`src/rtl/multiplier_datapath.sv`:
```
// multiplier_datapath: nibble-serial 8x8 multiply datapath stepped by an external controller
//
// Each enabled step multiplies one selected 4x4 nibble pair, shifts the 8-bit partial
// product into place and accumulates it into a 16-bit result; a clear plus four steps
// in the order (00,00) (01,01) (10,01) (11,10) leaves dataa*datab in product.
//
// Ports:
//   clk        rising-edge clock
//   reset_a    asynchronous active-low reset (acc, count, operand registers -> 0)
//   dataa      multiplicand, 2*HALF_W bits
//   datab      multiplier, 2*HALF_W bits
//   input_sel  nibble pair: bit1 picks dataa high nibble, bit0 picks datab high nibble
//   shift_sel  partial shift: 00 <<0, 01 <<HALF_W, 10 <<2*HALF_W, 11 contributes 0
//   clk_ena    step/clear enable; everything holds when low
//   sclr_n     active-low synchronous clear, only honoured while clk_ena is high
//   count      2-bit step counter fed back to the controller, wraps 3->0
//   product    accumulated result, direct register output
//
// Configuration:
//   MULT_DP_OPREG_EN  capture dataa/datab into opa/opb on the clear cycle so the
//                     operands may change after the clear edge; otherwise the steps
//                     read dataa/datab directly and they must stay stable.
module multiplier_datapath #(
    parameter int HALF_W = 4
) (
    input  logic                  clk,
    input  logic                  reset_a,
    input  logic [2*HALF_W-1:0]   dataa,
    input  logic [2*HALF_W-1:0]   datab,
    input  logic [1:0]            input_sel,
    input  logic [1:0]            shift_sel,
    input  logic                  clk_ena,
    input  logic                  sclr_n,
    output logic [1:0]            count,
    output logic [4*HALF_W-1:0]   product
);
    logic [2*HALF_W-1:0] opa, opb;
    logic [HALF_W-1:0]   nib_a, nib_b;
    logic [2*HALF_W-1:0] pp;
    logic [4*HALF_W-1:0] pp_ext, pp_shifted;

`ifdef MULT_DP_OPREG_EN
    always_ff @(posedge clk or negedge reset_a) begin
        if (!reset_a) begin
            opa <= '0;
            opb <= '0;
        end else if (clk_ena && !sclr_n) begin
            opa <= dataa;
            opb <= datab;
        end
    end
`else
    assign opa = dataa;
    assign opb = datab;
`endif

    assign nib_a  = input_sel[1] ? opa[2*HALF_W-1:HALF_W] : opa[HALF_W-1:0];
    assign nib_b  = input_sel[0] ? opb[2*HALF_W-1:HALF_W] : opb[HALF_W-1:0];
    assign pp     = {{HALF_W{1'b0}}, nib_a} * {{HALF_W{1'b0}}, nib_b};
    assign pp_ext = {{2*HALF_W{1'b0}}, pp};

    // shift_sel=11 is not a legal command; it adds nothing but still counts as a step
    always_comb
        pp_shifted = shift_sel == 2'b00 ? pp_ext :
                     shift_sel == 2'b01 ? pp_ext << HALF_W :
                     shift_sel == 2'b10 ? pp_ext << (2*HALF_W) : '0;

    always_ff @(posedge clk or negedge reset_a) begin
        if (!reset_a) begin
            product <= '0;
            count   <= '0;
        end else if (clk_ena) begin
            if (!sclr_n) begin
                product <= '0;
                count   <= '0;
            end else begin
                product <= product + pp_shifted;
                count   <= count + 2'd1;
            end
        end
    end
endmodule

```
`config.mk`:
```
export PLATFORM = ihp-sg13g2
export DESIGN_NAME = multiplier_datapath
export DESIGN_NICKNAME = d
export VERILOG_FILES = /design/src/rtl/multiplier_datapath.sv
export SDC_FILE = /design/constraint.sdc
export NUM_CORES = 1
export LEC_CHECK = 0
export BUFFER_PORTS_ARGS = -buffer_cell sg13g2_buf_2
export CORE_ASPECT_RATIO = 1.1
export CORE_MARGIN = 20
export CORE_UTILIZATION = 44
export DETAILED_ROUTE_END_ITERATION = 12
export GPL_TIMING_DRIVEN = 0
export HOLD_SLACK_MARGIN = 0.06
export SETUP_SLACK_MARGIN = 0.5
export SKIP_CTS_REPAIR_TIMING = 1
export SLEW_MARGIN = 20
export SYNTH_ARGS = -nofsm -noshare
export SYNTH_HDL_FRONTEND = slang
export SYNTH_SLANG_ARGS = --single-unit
```
`constraint.sdc`:
```
create_clock -name clk -period 3.7 [get_ports clk]
set_input_delay 0.74 -clock clk [delete_from_list [all_inputs] [get_ports clk]]
set_output_delay 0.74 -clock clk [all_outputs]
set_load 0.01 [all_outputs]
```
==> flow_summary_export.csv, run 1 <==
group,metric,value,unit
outcome,status,"complete, no violations",
final_layout,utilization,53.7,%
sta,skew,0.00756,ns
pwr,vdd_drop_max,0.00312,V
grt,grt_use_total,6.72,%
final_layout,register_area,882,um^2
route,wl_per_cell,21.6,um
logic_synthesis,yosysTopAreaCell,"dfrbpq_1",
placed_design,gp_congestion,0.522,
die,die_h,149,um
sta,layout_worst_path_cycle_share,97.7,%
final_layout,syn2layout_area_growth,18.8,%
logic_synthesis,syn_area,0.00471,mm^2
sta,finalMaxSlewViolations,0,
final_layout,antenna_cells,0,
clock_tree,cts-buffers-inserted,5,
clock_tree,clk_path_buf_depth,2,
sta,drv_fanout,0,
setup_path,critPathTopFamily,"compound AO/OA/AOI/OAI gates",
logic_synthesis,ys_ff_latch,18,
clock_tree,clk_pin_slew,0.05,ns
pwr,power.total,1030,uW
logic_synthesis,yosysUniqueCellTypes,32,
grt,grt_pass1_vias,2703,
clock_tree,clock-sinks,18,
setup_path,cp-end-kind,"register",
grt,grt_antenna_before_repair,0,
final_layout,nets,514,
sta,hold_ws,0.354,ns
grt,grt_pass1_wl,16100,um
die,io_pins,42,
die,coreArea,0.0104,mm^2
route,drt_wl_total,10600,um
sta,slew_headroom,87.1,%
final_layout,drive_gt1_share,14.7,%
logic_synthesis,synth-seq-area-share,18.7,%
die,start_util,45.2,%
route,dr.first_iter.drc_count,218,
sta,hold_viol,0,
setup_path,path_cells,"buf_16, mux2_1, buf_2, buf_8, a22oi_1, o21ai_1, nand3_1, xor2_1, buf_2, mux2_1, a221oi_1, buf_2, o21ai_1, and3_1, a221oi_1, a21o_1, nand3_1, a22oi_1, o21ai_1, xor2_1, mux2_1, a21o_1",
placed_design,portBuffers,37,
sta,rsz0062_at_grt,"true",
clock_tree,root_buffer,"buf_4",
sta,worst_pin_slew,0.324,ns
setup_path,path_buf_inv,5,
final_layout,multiInputGateArea,0.00341,mm^2
sta,min_period,3.61,ns
route,drcViolationCount,0,
sta,setup_viol,0,
route,antenna_left,0,
route,firstDrtPassIters,4,
die,placementRows,28,
setup_path,crit_type,"input pin to register",
pwr,power_leakage,0.321,uW
setup_path,required,3.78,ns
die,die_w,139,um
grt,gr-total-overflow,0,
die,dieArea,0.0206,mm^2
setup_path,crit_fanout,7,
final_layout,mostFrequentLayoutCell,"buf_1",
placed_design,dpl.hpwl,8430,um
sta,max_freq,0.277,GHz
pwr,power.density,185,mW/mm^2
grt,grt_max_degree,9,
hold_path,worst_hold_path_type,"register to register",
setup_path,crit_path_start_kind,"input pin",
logic_synthesis,ys.flop_type,"dfrbpq_1",
setup_path,cp_slowest_cell,"a22oi_1",
job,drv_cap,0,
logic_synthesis,avgSynthCellArea,11.7,um^2
final_layout,fillers,668,
route,drt-vias-per-instance,6.04,
setup_path,arrival,3.70,ns
final_layout,mostFrequentLayoutCells,"buf_1, buf_2, nand2_1, o21ai_1, nor2_1",
logic_synthesis,synth_top_area_share,18.7,%
logic_synthesis,synth_area_leaders,"dfrbpq_1, mux2_1, nand2_1, o21ai_1, a21oi_1",
die,tap-cell-count,0,
route,vias,2960,
logic_synthesis,ys_warn_count,1,
clock_tree,htreeDepth,2,
clock_tree,clock_latency,0.19,ns
logic_synthesis,netlist_instances,403,
clock_tree,cts_tree,"built",
setup_path,cp_slowest_stage_delay,0.20,ns
logic_synthesis,syn_nets,427,
-- worst paths after layout --
path	from	to	slack, ns	depth (start not counted)
min reg2reg	count[1]	count[1]	0.35	2
min	count[1]	count[1]	0.35	2
min in group asynchronous	reset_a	product[6]	0.85	2
max	input_sel[0]	product[13]	0.09	22
max reg2reg	product[0]	product[13]	0.98	17
max in group asynchronous	reset_a	product[11]	2.54	3
-- worst reg2reg max path, stage by stage (launching register included) --
cell	delay, ns
dfrbpq_1	0.23
and4_1	0.11
o21ai_1	0.10
nand3_1	0.15
o21ai_1	0.14
nand2_2	0.10
a221oi_1	0.16
buf_2	0.14
o21ai_1	0.11
and3_1	0.12
a221oi_1	0.19
a21o_1	0.18
nand3_1	0.17
a22oi_1	0.21
o21ai_1	0.10
xor2_1	0.11
mux2_1	0.17
a21o_1	0.12
-- sequential cells by signal, summed over array words and instances (netlist names) --
signal / count
product: 16
count: 2
-- per-layer routing --
layer   wire, um  vias up  part of all wire, %  track usage [%]
Metal5         0        -                    0                0
Metal1         -     1594                    -                -
Metal4       471        0                  4.4                0
Metal3      4330       71                   41             9.99
Metal2      5790     1295                   55             18.0
-- report_power, final --
group          internal [uW]  total [uW]  switching (uW)
clock network           51.4         102            50.5
registers                353         394            40.8
logic                    255         538             283
total                    659        1030             374
-- synthesized netlist by cell type (4+ instances only) --
| library cell | number |
|---|---|
| dfrbpq_1 | 18 |
| xor2_1 | 6 |
| mux2_1 | 22 |
| a22oi_1 | 17 |
| and2_1 | 11 |
| and4_1 | 4 |
| nand2b_1 | 15 |
| nor2_1 | 32 |
| a21oi_1 | 29 |
| inv_1 | 29 |
| o21ai_1 | 33 |
| or2_1 | 5 |
| nand2_1 | 43 |
| nand4_1 | 10 |
| nor2b_1 | 11 |
| nand3b_1 | 6 |
| a21o_1 | 18 |
| nor3_1 | 9 |
| buf_1 | 23 |
| nand3_1 | 17 |
| buf_2 | 7 |
| xnor2_1 | 14 |
| a221oi_1 | 10 |
-- per-stage QoR --
step / std cells / worst slack (ns) / area [um^2] / TNS [ns]
after floorplan: 403 / 0.267 / 4710 / 0
after global placement: 440 / -0.257 / 5050 / -0.819
after detailed placement: 462 / -0.424 / 5210 / -2.02
after CTS: 469 / -0.234 / 5290 / -0.669
after global routing: 490 / -0.0926 / 5600 / -0.150
final: 490 / 0.0860 / 5600 / 0
-- cells by family after synthesis --
group	share of synthesized area [%]
flip-flops	18.7
AND/OR/NAND/NOR	32.7
XOR/XNOR	6.16
buffers and inverters	9.70
multiplexers	8.90
AO/OA/AOI/OAI	23.8
-- layout make-up --
| class | count | share of cell area, % |
|---|---|---|
| Buffer | 32 | 5.64 |
| Sequential cell | 18 | 15.8 |
| Clock buffer | 5 | 1.30 |
| Timing Repair Buffer | 80 | 13.4 |
| Multi-Input combinational cell | 324 | 60.9 |
| Inverter | 29 | 2.82 |
| Clock inverter | 2 | 0.195 |
(Power assumes the default switching activity.)
==> run 2: changes to the inputs <==
--- a/config.mk
+++ b/config.mk
@@ -7,7 +7,6 @@
 export LEC_CHECK = 0
 export BUFFER_PORTS_ARGS = -buffer_cell sg13g2_buf_2
 export CORE_ASPECT_RATIO = 1.1
-export CORE_MARGIN = 20
 export CORE_UTILIZATION = 44
 export DETAILED_ROUTE_END_ITERATION = 12
 export GPL_TIMING_DRIVEN = 0
==> flow_summary_export.csv, run 2 (synthesis results as in run 1) <==
group,metric,value,unit
job,drv_cap,0,
sta,slew_headroom,88.1,%
die,placementRows,28,
clock_tree,clock-sinks,18,
placed_design,placed_area,0.00521,mm^2
pwr,power.density,186,mW/mm^2
final_layout,syn2layout_area_growth,18.4,%
die,start_util,45.2,%
final_layout,drive_gt1_share,14.4,%
grt,gr-total-overflow,0,
setup_path,r2r_end,"product[13]",
sta,min_period,3.66,ns
route,drcViolationCount,0,
sta,hold_viol,0,
sta,layout_worst_path_cycle_share,98.9,%
die,dieArea,0.0192,mm^2
sta,rsz0062_at_grt,"true",
setup_path,timing.rr.start,"product[0]",
route,drt-vias-per-instance,6.18,
sta,setup_viol,0,
clock_tree,clock_latency,0.19,ns
setup_path,r2r_slack,1.09,ns
sta,worst_pin_slew,0.299,ns
route,wl_metal3,4580,um
setup_path,crit_end,"product[13]",
clock_tree,htreeDepth,2,
clock_tree,root_buffer,"buf_4",
setup_path,cp-startpoint,"input_sel[0]",
setup_path,crit_type,"input pin to register",
grt,grt_pass1_wl,17300,um
die,coreArea,0.0104,mm^2
die,die_h,144,um
setup_path,arrival,3.74,ns
route,dr.first_iter.drc_count,286,
die,tap-cell-count,0,
final_layout,antenna_cells,0,
pwr,vdd_drop_max,0.00181,V
sta,hold_ws,0.351,ns
route,wl_per_cell,22.2,um
pwr,power.total,1040,uW
grt,grt_max_degree,9,
clock_tree,cts_tree,"built",
die,die_w,134,um
route,wl_metal2,5690,um
final_layout,finalInstanceArea,0.00558,mm^2
die,io_pins,42,
grt,grt_use_total,7.91,%
sta,skew,0.00480,ns
route,antenna_left,0,
sta,finalMaxSlewViolations,0,
route,drt_wl_total,11000,um
setup_path,required,3.78,ns
final_layout,reg.largest.list,"product: 16 flops, count: 2 flops",
route,vias,3052,
final_layout,largest_register_ffs,16,
clock_tree,clk_path_buf_depth,2,
setup_path,rr_worst_depth,19,
route,firstDrtPassIters,4,
final_layout,regMostFlops,"product",
grt,grt_antenna_before_repair,0,
outcome,status,"complete, no violations",
placed_design,gp_congestion,0.530,
sta,drv_fanout,0,
sta,max_freq,0.273,GHz
setup_path,crit_path_start_kind,"input pin",
setup_path,cp-end-kind,"register",
placed_design,portBuffers,37,
route,wl_metal4,718,um
clock_tree,cts-buffers-inserted,5,
final_layout,mostFrequentLayoutCell,"buf_1",
hold_path,worst_hold_path_type,"register to register",
final_layout,mostFrequentLayoutCells,"buf_1, buf_2, nand2_1, o21ai_1, nor2_1",
grt,grt_pass1_vias,2853,
final_layout,fillers,650,
clock_tree,clk_pin_slew,0.05,ns
final_layout,nets,518,
pwr,power_leakage,0.324,uW
placed_design,dpl.hpwl,8580,um
setup_path,crit_fanout,8,
## run 2: cell types whose count changed in the layout (fill, tap and decap cells not counted), sizes merged
cell and change:
buf +4
## run 2: layer usage
layer / global-route usage [%] / up-vias / share of wire (%)
Metal1: - / 1600 / -
Metal2: 21.3 / 1372 / 52
Metal3: 11.4 / 80 / 42
Metal4: 0.200 / 0 / 6.5
Metal5: 0 / - / 0
## run 2: area by class of cell
class                           instances  area [um^2]  area share (%)
Inverter                               29          158            2.83
Clock buffer                            5         72.6            1.30
Timing Repair Buffer                   84          757            13.6
Multi-Input combinational cell        324         3400            60.9
Buffer                                 32          301            5.40
Clock inverter                          2         10.9           0.195
Sequential cell                        18          882            15.8
## run 2: worst min path at each step
stage	start	endpoint	slack, ns	cells after the start
floorplan	product[15]	product[15]	0.34	2
global placement	count[1]	count[1]	0.33	2
detailed placement	product[15]	product[15]	0.34	2
CTS	product[15]	product[15]	0.36	2
global route	count[1]	count[1]	0.39	2
finish	product[15]	product[15]	0.35	2
## run 2: worst max-delay path: stages
cell and delay (ns):
buf_16 0.06, mux2_1 0.13, buf_2 0.09, buf_8 0.08, buf_2 0.09, buf_4 0.12
and2_1 0.11, nand4_1 0.12, o21ai_1 0.13, a22oi_1 0.16, a221oi_1 0.26, mux2_2 0.25
and4_2 0.12, a221oi_1 0.23, a21o_1 0.19, nand3_1 0.10, buf_4 0.11, a22oi_1 0.16
o21ai_1 0.09, xor2_1 0.10, mux2_1 0.17, a21o_1 0.12
## run 2: through the flow
| step | util [%] | setup TNS (ns) | setup WS (ns) | std cells |
|---|---|---|---|---|
| 6_report | 53.6 | 0 | 0.0421 | 494 |
| 5_1_grt | 53.6 | -0.378 | -0.144 | 494 |
| 4_1_cts | 50.8 | -0.749 | -0.233 | 469 |
| 3_5_place_dp | 50.0 | -2.04 | -0.430 | 462 |
| 3_3_place_gp | 48.5 | -0.805 | -0.258 | 440 |
| 2_1_floorplan | - | 0 | 0.267 | 403 |
## run 2: power by group
| group | total (uW) | switching, uW | internal, uW |
|---|---|---|---|
| Sequential | 393 | 40.6 | 353 |
| Clock | 107 | 55.4 | 51.5 |
| Combinational | 538 | 283 | 255 |
==> run 3: changes to the inputs <==
--- a/config.mk
+++ b/config.mk
@@ -5,6 +5,7 @@
 export SDC_FILE = /design/constraint.sdc
 export NUM_CORES = 1
 export LEC_CHECK = 0
+export ABC_AREA = 1
 export BUFFER_PORTS_ARGS = -buffer_cell sg13g2_buf_2
 export CORE_ASPECT_RATIO = 1.1
 export CORE_UTILIZATION = 44
==> flow_summary_export.csv, run 3 <==
group,metric,value,unit
die,tap-cell-count,0,
route,drt-vias-per-instance,5.30,
setup_path,r2r_slack,1.64,ns
final_layout,reg.largest.list,"product: 16 flops, count: 2 flops",
sta,drv_fanout,0,
sta,slew_headroom,90.2,%
route,antenna_left,0,
pwr,p_int,480,uW
setup_path,crit_top_cell,"nand2_2",
sta,finalMaxSlewViolations,0,
logic_synthesis,synth_compound_area_share,13.6,%
pwr,power.density,152,mW/mm^2
setup_path,crit_fanout,4,
route,dr.first_iter.drc_count,137,
logic_synthesis,yosysTopAreaCell,"dfrbpq_1",
final_layout,regMostFlops,"product",
clock_tree,clock-sinks,18,
clock_tree,clock_latency,0.19,ns
pwr,clkPwrFrac,14.3,%
clock_tree,clk_path_buf_depth,2,
logic_synthesis,synth_area_leaders,"dfrbpq_1, nand2_1, nand3_1, nand2_2, inv_1",
die,dieArea,0.0162,mm^2
logic_synthesis,synth-seq-area-share,23.5,%
placed_design,gp_congestion,0.497,
logic_synthesis,yosysUniqueCellTypes,28,
route,wl_metal4,191,um
die,start_util,45.3,%
sta,skew,0.00477,ns
pwr,power_leakage,0.243,uW
sta,max_freq,0.317,GHz
grt,grt_use_total,6.69,%
sta,hold_ws,0.314,ns
clock_tree,cts_tree,"built",
setup_path,arrival,3.23,ns
logic_synthesis,ys_warn_count,1,
logic_synthesis,synth_comb_area_leader,"simple AND/OR/NAND/NOR gates",
final_layout,nets,453,
sta,layout_worst_path_cycle_share,85.2,%
pwr,power.total,705,uW
pwr,swShare,31.9,%
route,wl_metal3,3280,um
clock_tree,root_buffer,"buf_4",
outcome,status,"complete, no violations",
route,drcViolationCount,0,
grt,gr-total-overflow,0,
pwr,vdd_drop_max,0.00329,V
final_layout,fillers,553,
setup_path,required,3.78,ns
route,wl_metal2,4530,um
final_layout,finalInstanceArea,0.00463,mm^2
die,die_h,132,um
placed_design,dpl.hpwl,6370,um
setup_path,crit_path_start_kind,"input pin",
logic_synthesis,syn_area,0.00376,mm^2
grt,grt_pass1_vias,2244,
sta,min_period,3.15,ns
final_layout,syn2layout_area_growth,23.3,%
logic_synthesis,synth-xor-area-share,4.64,%
setup_path,cp-end-kind,"register",
final_layout,mostFrequentLayoutCell,"nand2_1",
grt,grt_pass1_wl,12600,um
logic_synthesis,syn_nets,373,
grt,grt_antenna_before_repair,0,
logic_synthesis,avgSynthCellArea,10.8,um^2
setup_path,crit_type,"input pin to register",
route,firstDrtPassIters,4,
route,dr.max_layer_used,"Metal5",
sta,setup_viol,0,
logic_synthesis,synth_top_area_share,23.5,%
logic_synthesis,synthTopCellsByCount,"nand2_1, inv_1, nand3_1",
setup_path,cp_slowest_stage_delay,0.23,ns
sta,rsz0062_at_grt,"true",
logic_synthesis,ys.flop_type,"dfrbpq_1",
route,wl_per_cell,18.9,um
final_layout,largest_register_ffs,16,
final_layout,utilization,55.8,%
final_layout,mostFrequentLayoutCells,"nand2_1, inv_1, buf_2, nand3_1, nand2_2",
logic_synthesis,yosysMostFrequentCell,"nand2_1",
job,drv_cap,0,
logic_synthesis,ys_ff_latch,18,
clock_tree,cts-buffers-inserted,5,
hold_path,worst_hold_path_type,"register to register",
setup_path,cp_slowest_cell,"xor2_1",
sta,setup_tns,0,ns
final_layout,drive_gt1_share,28.2,%
final_layout,antenna_cells,0,
die,io_pins,42,
pwr,pwr-share-comb,40.1,%
placed_design,portBuffers,40,
pwr,switching_power,225,uW
die,placementRows,25,
route,drt_wl_total,8090,um
route,vias,2274,
grt,grt_max_degree,9,
clock_tree,clk_pin_slew,0.04,ns
die,coreArea,0.00830,mm^2
logic_synthesis,muxShareOfSynthArea,0,%
placed_design,placed_area,0.00416,mm^2
logic_synthesis,yosys.area_share.simple,48.7,%
die,die_w,123,um
pwr,p_seq_share,45.6,%
logic_synthesis,netlist_instances,349,
sta,hold_viol,0,
sta,worst_pin_slew,0.246,ns
clock_tree,htreeDepth,2,
==> run 3: cells by family (layout without fill, tap and decap cells) <==
family                 Yosys count  in the layout
flip-flops                      18             18
buffers and inverters           58            138
AO/OA/AOI/OAI                   52             52
XOR/XNOR                        12             12
AND/OR/NAND/NOR                209            209
==> run 3: power by group through the flow <==
stage	Clock, uW	Sequential (uW)	Combinational, uW
floorplan	0	329	176
global placement	0	323	248
detailed placement	0	325	254
CTS	103	322	256
global route	111	325	315
finish	101	321	282
==> run 3: worst max-delay path: cells and delay by family <==
family / cells / cell delay, ns
compound gates: 2 / 0.22
xor+xnor: 3 / 0.49
buf+inv: 4 / 0.24
simple gates: 20 / 1.54
==> run 3: per-stage QoR <==
stage	instances	setup slack, ns
after floorplan	349	0.765
after global placement	389	0.344
after detailed placement	395	0.260
after CTS	402	0.456
after global routing	429	0.280
final	429	0.547
==> run 3: final cells by class <==
| class | count | area (um^2) | area share, % |
|---|---|---|---|
| Clock inverter | 2 | 10.9 | 0.235 |
| Timing Repair Buffer | 73 | 695 | 15.0 |
| Multi-Input combinational cell | 273 | 2590 | 56.0 |
| Buffer | 4 | 43.5 | 0.940 |
| Sequential cell | 18 | 882 | 19.0 |
| Clock buffer | 5 | 72.6 | 1.57 |
| Inverter | 54 | 336 | 7.24 |
==> run 3: final timing paths <==
kind | from | end | depth (start not counted)
min in group asynchronous | reset_a | product[9] | 2
worst min register to register | count[1] | count[1] | 2
worst max register to register | product[1] | product[14] | 23
worst max-delay path | datab[1] | product[14] | 29
worst min-delay path | count[1] | count[1] | 2
max in group asynchronous | reset_a | product[15] | 3
==> run 3: metal layers <==
layer	track usage, %	vias up
Metal1	-	1280
Metal2	16.4	954
Metal3	10.6	33
Metal4	0.233	7
Metal5	0.284	-
